### src/rtl/inst_fetch_pkg.sv
// Shared fetch-stage constants: default widths, bubble encoding, stall/flush vector bit indices.
// Also provides the counter-width helper used by the fetch datapath and its FIFOs.
package inst_fetch_pkg;

  localparam int unsigned PC_WIDTH_DEF    = 32;
  localparam int unsigned INST_WIDTH_DEF  = 32;
  localparam logic [31:0] INST_NOP_DEF    = 32'h0000_0013;
  localparam int unsigned FETCH_DEPTH_DEF = 2;

  // IF-stage positions within the pipeline-wide stall and flush vectors
  localparam int unsigned STALL_IDX_IF = 0;
  localparam int unsigned FLUSH_IDX_IF = 0;

  function automatic int unsigned cnt_width(input int unsigned depth);
    return $clog2(depth + 1);
  endfunction

endpackage

### src/rtl/fetch_fifo.sv
// Small synchronous FIFO with clear; read data is the head entry, visible combinationally.
// Zero-latency read; a push into a full FIFO is taken only when a pop frees a slot in the same cycle.
module fetch_fifo
  import inst_fetch_pkg::*;
#(
  parameter int unsigned DEPTH = 2,
  parameter int unsigned WIDTH = 32
) (
  input  logic                          clk,
  input  logic                          rst,
  input  logic                          clr,
  input  logic                          push,
  input  logic [WIDTH-1:0]              push_data,
  input  logic                          pop,
  output logic [WIDTH-1:0]              pop_data,
  output logic                          full,
  output logic                          empty,
  output logic [cnt_width(DEPTH)-1:0]   count
);

  localparam int unsigned PW = (DEPTH > 1) ? $clog2(DEPTH) : 1;
  localparam int unsigned CW = cnt_width(DEPTH);

  logic [WIDTH-1:0] mem [DEPTH];
  logic [PW-1:0]    wr_ptr;
  logic [PW-1:0]    rd_ptr;
  logic             do_push;
  logic             do_pop;

  // Pointers wrap explicitly so non-power-of-two depths work
  function automatic logic [PW-1:0] ptr_inc(input logic [PW-1:0] p);
    return (p == PW'(DEPTH - 1)) ? '0 : p + PW'(1);
  endfunction

  assign full     = (count == CW'(DEPTH));
  assign empty    = (count == '0);
  assign do_pop   = pop & ~empty;
  assign do_push  = push & (~full | do_pop);
  assign pop_data = mem[rd_ptr];

  always_ff @(posedge clk) begin
    if (rst || clr) begin
      wr_ptr <= '0;
      rd_ptr <= '0;
      count  <= '0;
    end else begin
      if (do_push) wr_ptr <= ptr_inc(wr_ptr);
      if (do_pop)  rd_ptr <= ptr_inc(rd_ptr);
      count <= count + CW'(do_push) - CW'(do_pop);
    end
  end

  always_ff @(posedge clk) begin
    if (do_push) mem[wr_ptr] <= push_data;
  end

endmodule

### src/rtl/inst_fetch.sv
// IF stage: issues credit-limited instruction-bus fetches, pairs in-order responses with their PCs.
// Response to IF/ID in one cycle via bypass or FIFO; stall freezes outputs, flush drops in-flight responses.
module inst_fetch
  import inst_fetch_pkg::*;
#(
  parameter int unsigned           PC_WIDTH   = PC_WIDTH_DEF,
  parameter int unsigned           INST_WIDTH = INST_WIDTH_DEF,
  parameter logic [INST_WIDTH-1:0] INST_NOP   = INST_NOP_DEF,
  parameter int unsigned           DEPTH      = FETCH_DEPTH_DEF
) (
  input  logic                  clk,
  input  logic                  rst,
  input  logic [PC_WIDTH-1:0]   i_pc,
  input  logic                  i_stall,
  input  logic                  i_flush,
  output logic                  o_ibus_req,
  output logic [PC_WIDTH-1:0]   o_ibus_addr,
  input  logic                  i_ibus_gnt,
  input  logic                  i_ibus_rvalid,
  input  logic [INST_WIDTH-1:0] i_ibus_rdata,
  input  logic                  i_ibus_err,
  output logic                  o_inst_valid,
  output logic [INST_WIDTH-1:0] o_inst,
  output logic [PC_WIDTH-1:0]   o_inst_pc,
  output logic                  o_inst_err,
  output logic                  o_fetch_stall
);

  localparam int unsigned CW = cnt_width(DEPTH);

  typedef struct packed {
    logic [PC_WIDTH-1:0]   pc;
    logic [INST_WIDTH-1:0] inst;
    logic                  err;
  } rsp_ent_t;

  logic [CW-1:0]       outstanding;
  logic [CW-1:0]       drop_cnt;
  logic [CW-1:0]       q_count;
  logic [CW-1:0]       rsp_count;
  logic                q_full, q_empty, rsp_full, rsp_empty;
  logic [PC_WIDTH-1:0] q_head;
  rsp_ent_t            rsp_in, rsp_head, load_ent;
  logic                credit_ok, accept, rsp_drop, rsp_keep;
  logic                bypass, rsp_push, rsp_pop, load_vld;

  // Bus requests in flight plus buffered responses share the DEPTH credit pool
  assign credit_ok     = (32'(outstanding) + 32'(rsp_count)) < DEPTH;
  assign o_ibus_req    = ~rst & ~i_stall & ~i_flush & credit_ok;
  assign o_ibus_addr   = i_pc;
  assign accept        = o_ibus_req & i_ibus_gnt;
  assign o_fetch_stall = ~i_flush & ~accept;

  assign rsp_drop = i_ibus_rvalid & (i_flush | (drop_cnt != '0));
  assign rsp_keep = i_ibus_rvalid & ~rsp_drop;
  assign bypass   = rsp_keep & rsp_empty & ~i_stall;
  assign rsp_push = rsp_keep & ~bypass;
  assign rsp_pop  = ~i_stall & ~i_flush & ~rsp_empty;

  assign rsp_in.pc   = q_head;
  assign rsp_in.inst = i_ibus_rdata;
  assign rsp_in.err  = i_ibus_err;

  fetch_fifo #(.DEPTH(DEPTH), .WIDTH(PC_WIDTH)) u_addr_q (
    .clk       (clk),
    .rst       (rst),
    .clr       (i_flush),
    .push      (accept),
    .push_data (i_pc),
    .pop       (rsp_keep),
    .pop_data  (q_head),
    .full      (q_full),
    .empty     (q_empty),
    .count     (q_count)
  );

  fetch_fifo #(.DEPTH(DEPTH), .WIDTH($bits(rsp_ent_t))) u_rsp_q (
    .clk       (clk),
    .rst       (rst),
    .clr       (i_flush),
    .push      (rsp_push),
    .push_data (rsp_in),
    .pop       (rsp_pop),
    .pop_data  (rsp_head),
    .full      (rsp_full),
    .empty     (rsp_empty),
    .count     (rsp_count)
  );

  always_comb begin
    load_vld = 1'b0;
    load_ent = rsp_head;
    if (!rsp_empty) begin
      load_vld = 1'b1;
    end else if (rsp_keep) begin
      load_vld = 1'b1;
      load_ent = rsp_in;
    end
  end

  // Outstanding counts every bus request still owed a response, including ones to be dropped
  always_ff @(posedge clk) begin
    if (rst) begin
      outstanding <= '0;
      drop_cnt    <= '0;
    end else begin
      outstanding <= outstanding + CW'(accept) - CW'(i_ibus_rvalid);
      if (i_flush)       drop_cnt <= outstanding - CW'(i_ibus_rvalid);
      else if (rsp_drop) drop_cnt <= drop_cnt - CW'(1);
    end
  end

  always_ff @(posedge clk) begin
    if (rst) begin
      o_inst_valid <= 1'b0;
      o_inst       <= INST_NOP;
      o_inst_pc    <= '0;
      o_inst_err   <= 1'b0;
    end else if (i_flush) begin
      o_inst_valid <= 1'b0;
      o_inst       <= INST_NOP;
      o_inst_err   <= 1'b0;
    end else if (!i_stall) begin
      if (load_vld) begin
        o_inst_valid <= 1'b1;
        o_inst       <= load_ent.err ? INST_NOP : load_ent.inst;
        o_inst_pc    <= load_ent.pc;
        o_inst_err   <= load_ent.err;
      end else begin
        o_inst_valid <= 1'b0;
        o_inst       <= INST_NOP;
        o_inst_err   <= 1'b0;
      end
    end
  end

  always_ff @(posedge clk) begin
    if (!rst) begin
      assert (!(i_ibus_rvalid && outstanding == '0));
      assert (!(rsp_push && rsp_full && !rsp_pop));
      assert (!(accept && q_full));
      assert (!(rsp_keep && q_empty));
      assert ((32'(q_count) + 32'(drop_cnt)) == 32'(outstanding));
    end
  end

endmodule
### config.mk
export PLATFORM = asap7
export DESIGN_NAME = inst_fetch
export DESIGN_NICKNAME = d
export VERILOG_FILES = /design/src/rtl/inst_fetch_pkg.sv /design/src/rtl/fetch_fifo.sv /design/src/rtl/inst_fetch.sv
export SDC_FILE = /design/constraint.sdc
export NUM_CORES = 1
export LEC_CHECK = 0
export ABC_AREA = 1
export BUFFER_PORTS_ARGS = -buffer_cell BUFx2_ASAP7_75t_R
export CORE_UTILIZATION = 53
export CORNER = TC
export DETAILED_ROUTE_END_ITERATION = 16
export PLACE_DENSITY = 0.79
export SYNTH_ARGS = -nofsm -noshare
export SYNTH_HDL_FRONTEND = slang
export SYNTH_SLANG_ARGS = --single-unit
export TNS_END_PERCENT = 10
### constraint.sdc
# times in ps, capacitances in fF
create_clock -name clk -period 360 [get_ports clk]
set_input_delay 72 -clock clk [delete_from_list [all_inputs] [get_ports clk]]
set_output_delay 72 -clock clk [all_outputs]
set_load 1 [all_outputs]
==> metrics.csv, run 1 <==
stage,metric,value,unit
outcome,outcome,completed,
logic_synthesis,simple-gate share of the synthesized area,0.235,
finish,final antenna diode count,0,
sta,unrepaired setup endpoints after global routing,no,
sta,fmax,2930,MHz
sta,setup_tns,0,ps
finish,Final Cell Area,226,sq um
place,Routability Congestion,0.554,
floorplan,I/O pin cnt,171,
floorplan,Rows,72,
setup_path,critical path depth in cells,5,
sta,Pins Over Slew Limit,0,
setup_path,slowest cell on the critical path,DFFHQNx1,
pwr,peak supply drop,3790,uV
setup_path,Crit path max-delay family,simple AND/OR/NAND/NOR gates,
setup_path,crit path kind,flip-flop to output port,
global_routing,global-route wire length before repair,5850,microns
pwr,Comb power frac,0.240,
routing,WL/cell,1.85,microns
pwr,Clk pwr share,0.287,
floorplan,die span in x,21.7,microns
logic_synthesis,count of different cell masters after synthesis,27,
place,port bufs,170,
setup_path,Critical Path RT,288,ps
logic_synthesis,Adder-Cell Fraction of Synth Area,0,
setup_path,crit-path max FO,7,
global_routing,grt ovf,0,
cts,CTS tree,done,
min_path,Hold Path Depth,3,
min_path,Hold Crit Class,primary input to flip-flop,
setup_path,RR Endpoint,u_rsp_q.mem[1][38],
setup_path,depth of the worst register-to-register path,7,
cts,CTS sink cnt,274,
cts,total CTS buffers,35,
logic_synthesis,Syn Area/Cell,0.127,sq um
place,dpl ws,15.7,ps
setup_path,WP data arrival,270,ps
pwr,Cell Pwr Density,11300,nW/um^2
logic_synthesis,synth cell count leaders,"DFFHQNx1, NAND2x1, INVx1",
min_path,Worst Hold Path EP,u_addr_q.mem[0][22],
global_routing,largest net degree at the start of global routing,67,
floorplan,Vert. Die Dim,21.7,microns
pwr,sw frac,0.272,
global_routing,gr usage total,0.0913,
finish,Fillers,2013,
global_routing,vias in the first global route,12100,
logic_synthesis,complex-gate fraction of the synthesized area,0.272,
setup_path,Crit path largest cell delay,52,ps
setup_path,crit-path cells,BUFx3 -> NAND3x1 -> NOR3x2 -> NOR2x1 -> BUFx2,
routing,wire length on M3,1700,microns
sta,Final Hold Vio Count,0,
logic_synthesis,top-area cell type share of the netlist area,0.387,
logic_synthesis,largest family of logic cells by synthesized area,compound AO/OA/AOI/OAI gates,
sta,fin crit period,342,ps
logic_synthesis,sequential share of the synthesized area,0.387,
pwr,Leak,197,nW
logic_synthesis,Syn Nets,1702,
logic_synthesis,"top cells by area, synth","DFFHQNx1, NAND2x1, AOI21x1",
sta,Worst Skew,8.01,ps
logic_synthesis,"Top FF cell, synth",DFFHQNx1,
cts,Root Driver,BUFx4,
logic_synthesis,"count leader, synth",DFFHQNx1,
sta,Worst slew margin,0.111,
cts,Worst-path clk slew,15,ps
logic_synthesis,post-synthesis share of cell area spent on xor and xnor gates,0.00155,
finish,Layout area overhead,9.61,%
routing,Iter 0 DRT Violations,180,
finish,share of cells above drive strength 1,0.282,
pwr,Net Switching,0.694,mW
logic_synthesis,"Cell Area, Synth",207,sq um
floorplan,Die ar.,473,sq um
sta,setup violation total in the final timing report,0,
logic_synthesis,Synth Register Bits,274,
sta,slew at the pin with the worst max-slew slack,284,ps
place,post-DP HPWL,2470,microns
sta,Final Cycle Share,0.950,
setup_path,reg-to-reg startpoint,drop_cnt[0],
routing,M4 Wirelength,276,microns
setup_path,WP buf/inv,2,
routing,"wirelength, routed",3570,microns
min_path,Hold Path Origin,i_pc[22],
floorplan,Initial Util,0.539,
routing,via count,13200,
cts,post-CTS sizing,0,
logic_synthesis,Yosys Warn Count,1,
routing,M2 Routed Length,1480,microns
routing,first-pass iteration count of the detailed router,4,
sta,Worst Slack Setup Final,18.1,ps
cts,Max H-tree Level,2,
routing,Vias/cell,6.79,
job,total of max-cap violations,0,
logic_synthesis,Synth area leader,DFFHQNx1,
setup_path,CP Launch Type,flip-flop,
cts,Worst-Skew Late Latency,97,ps
finish,layout net count,1838,
place,placed cell area,215,sq um
routing,DR DRC count,0,
logic_synthesis,Synth Instances,1631,
pwr,register share of total power,0.473,
pwr,internal power,1.86,mW
floorplan,Core Footprint,383,sq um
routing,post-route antenna net violation count,0,
setup_path,Crit. End Element,output port,
cts,Clock Tree Buf Depth,3,
setup_path,reg-to-reg setup timing slack,41,ps
logic_synthesis,Async SR Flop Fraction,0,
logic make-up (layout without fill, tap and decap cells):
logic type	count (synthesis)	in the layout
AO/OA/AOI/OAI	528	528
XOR/XNOR	2	2
buffers and inverters	338	499
flip-flops	274	274
AND/OR/NAND/NOR	489	489
cell usage in the layout (no fill, tap or decap), types with 2 or more instances in the layout:
master and instances:
INVx3 3, AOI21x1 143, BUFx3 19, NOR3x2 2, BUFx8 31, OAI21x1 126, OR3x1 2, NAND2x1 236
AND2x2 18, BUFx10 4, NOR2x2 3, OR2x2 2, INVx1 178, NAND3x1 68, BUFx2 229, AND3x1 6
NOR2x1 150, AO21x1 106, OA21x2 153, BUFx6f 21, BUFx4 5, DFFHQNx3 2, XNOR2x2 2, DFFHQNx1 271
INVx2 6
cell type report:
class                   count  area (sq um)  share of cell area
multi-input cells        1019           105               0.464
flip-flops and latches    274          80.0               0.353
repair buffers            250          20.4              0.0902
inverters                 187          8.37              0.0370
clock buffers              61          8.30              0.0367
well taps                 144          4.20              0.0186
clock inverters             1        0.0729            0.000322
worst register-to-register path, stage by stage, from the launching register on:
cell and delay [ps]:
DFFHQNx1 62, NAND2x1 28, NOR3x2 34, OAI21x1 28, OR2x2 39, BUFx6f 39
NAND2x1 50, OA21x2 25
power by group through the flow:
stage / logic [mW] / clock network, mW / registers, mW
3_3_place_gp: 0.600 / 0 / 1.23
3_5_place_dp: 0.607 / 0 / 1.24
2_1_floorplan: 0.539 / 0 / 1.23
4_1_cts: 0.612 / 0.741 / 1.21
6_report: 0.613 / 0.732 / 1.21
5_1_grt: 0.647 / 0.772 / 1.21
how the worst max path moves through the flow:
stage                               endpoint              from  slack [ps]
after floorplan           u_rsp_q.mem[1][33]           i_stall          60
after global placement    u_rsp_q.mem[1][39]     i_ibus_rvalid          21
after detailed placement  u_rsp_q.mem[1][40]     i_ibus_rvalid          16
after CTS                      o_fetch_stall  u_rsp_q.count[1]           6
after global routing           o_fetch_stall  u_rsp_q.count[0]           1
final                          o_fetch_stall  u_rsp_q.count[1]          18
metal layers:
metal  global-route usage  vias up  share of wire
M3                  0.177      571           0.48
M6                      0        0              0
M2                  0.221     6999           0.41
M5                 0.0229        2          0.032
M1                      -     5454              -
M7                      0        -              0
M4                 0.0249      126          0.077
through the flow:
step	cells	hold WS, ps	util	power [mW]
final	1936	6.02	0.591	2.55
after global routing	1936	0.00629	0.591	2.63
after CTS	1907	0.118	0.585	2.56
after detailed placement	1834	61.9	0.561	1.84
after global placement	1834	60.6	0.561	1.83
after floorplan	1631	57.1	-	1.77
repair_timing:
item	4_1_cts	5_1_grt
setup buffers	0	3
endpoints found under the setup margin	0	1
hold endpoints to repair	11	41
hold buffers	11	26
sequential cells by signal (all words and copies together), names as in the netlist, 2 cells and up, named ones only:
| signal | count |
|---|---|
| u_rsp_q.mem | 130 |
| u_addr_q.count | 2 |
| o_inst_pc | 32 |
| outstanding | 2 |
| u_rsp_q.count | 2 |
| drop_cnt | 2 |
| o_inst | 32 |
| u_addr_q.mem | 64 |
No activity file was read; power rests on OpenSTA's default activity.
==> run 2: changes to the inputs <==
--- a/config.mk
+++ b/config.mk
@@ -10,7 +10,9 @@
 export CORE_UTILIZATION = 53
 export CORNER = TC
 export DETAILED_ROUTE_END_ITERATION = 16
+export GPL_TIMING_DRIVEN = 0
 export PLACE_DENSITY = 0.79
+export SETUP_SLACK_MARGIN = 30.0
 export SYNTH_ARGS = -nofsm -noshare
 export SYNTH_HDL_FRONTEND = slang
 export SYNTH_SLANG_ARGS = --single-unit
==> run 2 against run 1 <==
Compared with the run above: flip-flop and latch count did not move; core utilization increased by 1.9 points; hold slack improved by 1.0 ps; worst setup slack improved by 18 ps; largest cell class unchanged; cell count up 4.9%; clock-buffer cell count shrank 2.
==> metrics.csv, run 2 (synthesis gave the netlist of run 1 again) <==
stage,metric,value,unit,change
outcome,outcome,completed,,
routing,DR DRC count,0,,unchanged
finish,share of cells above drive strength 1,0.315,,+0.0329
setup_path,Critical Path RT,288,ps,about the same
routing,WL/cell,2.02,microns,+9.3%
global_routing,GR Layer Usage M3,0.224,,+0.0469
sta,Worst Slack Setup Final,36.1,ps,+17.9 ps
global_routing,global-route wire length before repair,6470,microns,+11%
place,port bufs,167,,-1.8%
floorplan,Initial Util,0.539,,unchanged
sta,setup_tns,0,ps,unchanged
floorplan,Vert. Die Dim,21.7,microns,unchanged
finish,highest-count cells in the layout ignoring fill and taps,"BUFx2, DFFHQNx1, NAND2x1, INVx1, OA21x2",,
finish,post-layout util,0.610,,+0.0192
global_routing,GR Layer Usage M4,0.0247,,-0.000244
setup_path,Crit. End Element,output port,,
place,Routability Congestion,0.567,,+2.5%
cts,total CTS buffers,35,,unchanged
global_routing,vias in the first global route,13100,,+7.8%
global_routing,largest net degree at the start of global routing,12,,-82%
global_routing,M2 Use GR,0.231,,+0.00976
global_routing,grt ovf,0,,unchanged
setup_path,depth of the worst register-to-register path,8,,+1
routing,Vias/cell,6.85,,+0.87%
sta,Final Cycle Share,0.900,,-0.0499
min_path,Hold Crit Class,primary input to flip-flop,,
pwr,Cell Pwr Density,11000,nW/um^2,-2.2%
pwr,Leak,209,nW,+6.0%
pwr,Final Power,2.58,mW,+0.96%
floorplan,Core Footprint,383,sq um,unchanged
cts,Root Driver,BUFx4,,
sta,fin crit period,324,ps,-17.9 ps
finish,Final Cell Area,234,sq um,+3.2%
finish,biggest regs,"u_rsp_q.mem (130), u_addr_q.mem (64)",,
floorplan,die span in x,21.7,microns,unchanged
setup_path,crit path kind,flip-flop to output port,,
setup_path,reg-to-reg setup timing slack,46,ps,+5 ps
place,post-DP HPWL,3130,microns,+27%
finish,Top reg by flops,u_rsp_q.mem,,
min_path,Worst Hold Path EP,u_rsp_q.mem[1][20],,
global_routing,busiest grt layer,M2,,
sta,Worst Skew,6.39,ps,-1.62 ps
sta,Pins Over Slew Limit,0,,unchanged
sta,fmax,3090,MHz,+5.5%
setup_path,reg-to-reg startpoint,u_rsp_q.count[1],,
place,dpl ws,16.2,ps,+0.502 ps
pwr,peak supply drop,3900,uV,+3.0%
floorplan,I/O pin cnt,171,,unchanged
min_path,Hold Path Origin,i_ibus_rdata[19],,
cts,Worst-Skew Late Latency,94,ps,-3 ps
finish,layout net count,1935,,+5.3%
setup_path,WP data arrival,252,ps,-18 ps
cts,Max H-tree Level,2,,unchanged
cts,CTS sink cnt,274,,unchanged
floorplan,Rows,72,,unchanged
sta,Final Hold Vio Count,0,,unchanged
place,placed cell area,223,sq um,+3.7%
finish,final antenna diode count,0,,unchanged
cts,Worst-path clk slew,16,ps,about the same
routing,"wirelength, routed",4100,microns,+15%
job,total of max-cap violations,0,,unchanged
global_routing,gr usage total,0.104,,+0.0125
place,placed cells,1942,,+5.9%
setup_path,RR Endpoint,o_inst_pc[7],,
finish,Layout area overhead,13.2,%,
routing,first-pass iteration count of the detailed router,4,,unchanged
sta,setup violation total in the final timing report,0,,unchanged
routing,Iter 0 DRT Violations,146,,-19%
finish,Largest register FFs,130,,unchanged
setup_path,CP Launch Type,flip-flop,,
sta,unrepaired setup endpoints after global routing,yes,,
finish,"commonest non-fill, non-tap cell in the layout",BUFx2,,
cts,CTS tree,done,,
min_path,Hold Path Depth,2,,-1
sta,slew at the pin with the worst max-slew slack,100,ps,-184 ps
finish,Layout Cells excl Fill,2031,,+4.9%
routing,via count,13900,,+5.8%
floorplan,Die ar.,473,sq um,unchanged
sta,Worst slew margin,0.687,,+0.576
setup_path,crit-path max FO,3,,-4
sta,hold_ws,7.02,ps,+0.997 ps
routing,post-route antenna net violation count,0,,unchanged
cts,Clock Tree Buf Depth,3,,unchanged
[run 2: cell count changes in the layout (fill, tap and decap cells not counted), sizes merged]
cell,before,now
BUF,311,406
[run 2: worst max-delay path, stage by stage (launching register included)]
cell,delay (ps)
DFFHQNx2,70
NAND3x2,28
BUFx3,24
NOR2x1,11
BUFx3,23
[run 2: area by class of cell]
type / instances / area [sq um]
well taps: 144 / 4.20
inverters: 187 / 8.28
plain buffers: 151 / 13.3
multi-input cells: 1019 / 105
clock inverters: 1 / 0.0729
clock buffers: 59 / 8.37
repair buffers: 196 / 14.4
flip-flops and latches: 274 / 79.9
fillers: 2015 / 149
[run 2: power breakdown]
part	switching, mW	internal [mW]
clock network	0.321	0.422
logic	0.308	0.319
registers	0.0804	1.13
total	0.709	1.87
[run 2: layer usage]
layer	up-vias	wire (microns)
M7	-	0
M2	7512	1540
M6	0	0
M3	630	2100
M1	5645	-
M5	0	117
M4	130	344
[run 2: how the worst max path moves through the flow]
stage,to,slack [ps],startpoint,cells past startpoint
after floorplan,u_rsp_q.mem[1][33],60,i_stall,11
after detailed placement,u_addr_q.mem[0][6],16,rst,9
after global placement,u_addr_q.mem[0][4],18,rst,9
after CTS,o_ibus_req,18,u_rsp_q.count[1],4
final,o_ibus_req,36,u_rsp_q.count[1],4
after global routing,o_ibus_req,26,u_rsp_q.count[1],4
[run 2: repair_timing]
| item | 4_1_cts | 5_1_grt |
|---|---|---|
| setup endpoints to repair | 2 | 6 |
| setup buffers | 2 | 5 |
| endpoints found under the hold margin | 5 | 19 |
| hold buffers | 5 | 17 |
| gates resized for setup | 1 | 2 |
| pin swaps | 2 | 1 |
==> run 3: changes to the inputs <==
--- a/config.mk
+++ b/config.mk
@@ -5,7 +5,6 @@
 export SDC_FILE = /design/constraint.sdc
 export NUM_CORES = 1
 export LEC_CHECK = 0
-export ABC_AREA = 1
 export BUFFER_PORTS_ARGS = -buffer_cell BUFx2_ASAP7_75t_R
 export CORE_UTILIZATION = 53
 export CORNER = TC
==> run 3 against run 2 <==
Compared with the run above: hold slack got worse by 0.30 ps; critical endpoint is now o_fetch_stall; register-to-register slack got worse by 10 ps; the run now ends with setup timing unresolved; combinational power decreased by 7.5%; area after synthesis decreased by 13%; sequential power about the same; largest power group unchanged.
==> metrics.csv, run 3 <==
stage,metric,value,unit,change
routing,Vias/cell,7.00,,+2.1%
finish,final antenna diode count,0,,unchanged
floorplan,die span in x,20.5,microns,-5.9%
floorplan,Die ar.,419,sq um,-11%
sta,Final Hold Vio Count,0,,unchanged
finish,Largest register FFs,130,,unchanged
global_routing,largest net degree at the start of global routing,15,,+3
cts,total CTS buffers,31,,-11%
logic_synthesis,Syn Nets,1484,,-13%
logic_synthesis,Synth Register Bits,274,,unchanged
routing,highest metal used,M5,,
finish,Layout area overhead,16.4,%,
sta,Final Cycle Share,1.02,,+0.116
finish,Top reg by flops,u_rsp_q.mem,,
min_path,Hold Path Origin,i_flush,,
place,port bufs,167,,unchanged
finish,"commonest non-fill, non-tap cell in the layout",BUFx2,,
routing,M2 Routed Length,1420,microns,-7.5%
routing,M4 Wirelength,422,microns,+23%
setup_path,Critical Path RT,288,ps,about the same
logic_synthesis,top-area cell type share of the netlist area,0.442,,+0.0555
finish,Multi-input gate area,81.1,sq um,-23%
outcome,outcome,finished with violations,,
finish,layout net count,1758,,-9.1%
min_path,Hold Crit Class,primary input to flip-flop,,
sta,Worst Skew,7.34,ps,+0.943 ps
routing,post-route antenna net violation count,0,,unchanged
finish,share of cells above drive strength 1,0.470,,+0.154
sta,fmax,2730,MHz,-11%
place,placed cells,1716,,-12%
min_path,Hold Path Depth,3,,+1
floorplan,Core Footprint,338,sq um,-12%
cts,Root Driver,BUFx4,,
finish,Layout Cells excl Fill,1844,,-9.2%
logic_synthesis,Yosys Warn Count,1,,unchanged
global_routing,vias in the first global route,12000,,-8.3%
routing,WL/cell,2.04,microns,+1.0%
pwr,Cell Pwr Density,11800,nW/um^2,+7.4%
sta,slew at the pin with the worst max-slew slack,94.5,ps,-5.59 ps
logic_synthesis,Syn Area/Cell,0.128,sq um,+0.94%
setup_path,reg-to-reg setup timing slack,36,ps,-10 ps
sta,hold_ws,6.72,ps,-0.301 ps
logic_synthesis,"Top FF cell, synth",DFFHQNx1,,
job,total of max-cap violations,0,,unchanged
finish,Register Area,79.9,sq um,about the same
routing,wire length on M3,1790,microns,-15%
routing,DR DRC count,0,,unchanged
logic_synthesis,sequential share of the synthesized area,0.442,,+0.0555
place,Routability Congestion,0.564,,-0.62%
outcome,failing checks,setup timing,,
routing,"wirelength, routed",3760,microns,-8.3%
logic_synthesis,"count leader, synth",DFFHQNx1,,
cts,Worst-path clk slew,16,ps,about the same
global_routing,grt ovf,0,,unchanged
routing,first-pass iteration count of the detailed router,4,,unchanged
pwr,Leak,203,nW,-3.2%
logic_synthesis,synth cell count leaders,"DFFHQNx1, OA21x2, NAND2x1",,
pwr,Final Power,2.49,mW,-3.4%
routing,via count,12900,,-7.3%
global_routing,gr usage total,0.107,,+0.00320
cts,CTS sink cnt,274,,unchanged
place,post-DP HPWL,2620,microns,-16%
logic_synthesis,Synth Instances,1413,,-13%
logic_synthesis,"top cells by area, synth","DFFHQNx1, OA21x2, NAND2x1",,
global_routing,global-route wire length before repair,5860,microns,-9.5%
place,dpl ws,14.7,ps,-1.54 ps
pwr,peak supply drop,4080,uV,+4.5%
finish,biggest regs,"u_rsp_q.mem (130), u_addr_q.mem (64)",,
sta,Worst Slack Setup Final,-5.69,ps,-41.8 ps
logic_synthesis,"Cell Area, Synth",181,sq um,-13%
setup_path,RR Endpoint,o_inst[24],,
setup_path,WP data arrival,294,ps,+42 ps
setup_path,reg-to-reg startpoint,u_rsp_q.count[1],,
floorplan,Rows,68,,-5.6%
sta,Pins Over Slew Limit,0,,unchanged
logic_synthesis,count of different cell masters after synthesis,33,,+22%
setup_path,crit path kind,flip-flop to output port,,
cts,Max H-tree Level,1,,-1
floorplan,Initial Util,0.534,,-0.00481
cts,CTS tree,done,,
min_path,Worst Hold Path EP,drop_cnt[0],,
sta,Worst slew margin,0.705,,+0.0175
logic_synthesis,Synth area leader,DFFHQNx1,,
setup_path,depth of the worst register-to-register path,9,,+1
sta,setup violation total in the final timing report,1,,+1
finish,Fillers,1729,,-14%
floorplan,I/O pin cnt,171,,unchanged
setup_path,crit-path max FO,2,,-1
routing,Iter 0 DRT Violations,291,,+99%
floorplan,Vert. Die Dim,20.5,microns,-5.9%
logic_synthesis,Async SR Flop Fraction,0,,unchanged
finish,highest-count cells in the layout ignoring fill and taps,"BUFx2, DFFHQNx1, OA21x2, NAND2x1, INVx1",,
cts,Worst-Skew Late Latency,102,ps,+8 ps
sta,unrepaired setup endpoints after global routing,yes,,
setup_path,CP Launch Type,flip-flop,,
setup_path,Crit. End Element,output port,,
sta,fin crit period,366,ps,+41.8 ps
cts,Clock Tree Buf Depth,3,,unchanged
-- run 3: worst max path at each step --
stage                      from             endpoint  slack [ps]  cells after the start
2_1_floorplan     i_ibus_rvalid   u_rsp_q.mem[1][33]          71                      9
3_3_place_gp                rst  u_addr_q.mem[1][18]          15                      7
3_5_place_dp                rst  u_addr_q.mem[1][18]          15                      7
4_1_cts        u_rsp_q.count[1]        o_fetch_stall          -7                      6
5_1_grt        u_rsp_q.count[0]        o_fetch_stall         -15                      6
6_report       u_rsp_q.count[1]        o_fetch_stall          -6                      6
-- run 3: repair_timing --
action / in CTS / in global routing
gates cloned: 0 / 1
setup endpoints to repair: 2 / 140
hold buffers: 66 / 0
resized for setup: 7 / 12
setup buffers: 5 / 2
endpoints found under the hold margin: 98 / 0
pin swaps: 2 / 0
-- run 3: metrics by stage --
stage,cell area (sq um),util,TNS [ps]
after global placement,197,0.582,0
after floorplan,181,-,0
after detailed placement,197,0.582,0
after CTS,210,0.620,-6.69
after global routing,210,0.622,-15.4
final,210,0.622,-5.69
-- run 3: layout make-up --
type | count | share of cell area
Sequential cell | 274 | 0.380
Tap cell | 136 | 0.0189
Clock buffer | 54 | 0.0354
Multi-Input combinational cell | 827 | 0.386
Timing Repair Buffer | 241 | 0.0845
Inverter | 176 | 0.0367
Buffer | 136 | 0.0587
-- run 3: logic make-up (layout without fill, tap and decap cells) --
family | count (synthesis) | after routing | synth area share
AO/OA/AOI/OAI | 475 | 475 | 0.274
AND/OR/NAND/NOR | 347 | 347 | 0.171
buffers and inverters | 312 | 607 | 0.109
flip-flops | 274 | 274 | 0.442
XOR/XNOR | 5 | 5 | 0.00444
-- run 3: critical path, stage by stage, from the launching register on --
cell and delay, ps:
DFFHQNx1 58, BUFx6f 22, NAND2x2 8, OR5x1 48, BUFx3 21, AND2x4 18, BUFx6f 16
-- run 3: power by group --
| group | leakage [nW] | internal [mW] | switching, mW |
|---|---|---|---|
| registers | 60.8 | 1.13 | 0.0941 |
| clock network | 9.57 | 0.372 | 0.309 |
| logic | 132 | 0.360 | 0.220 |
| total | 203 | 1.87 | 0.624 |
-- run 3: layer usage --
| layer | vias up | global-route usage |
|---|---|---|
| M4 | 133 | 0.0269 |
| M1 | 5146 | - |
| M6 | 0 | 0 |
| M2 | 6855 | 0.252 |
| M7 | - | 0 |
| M3 | 770 | 0.218 |
| M5 | 0 | 0.0238 |
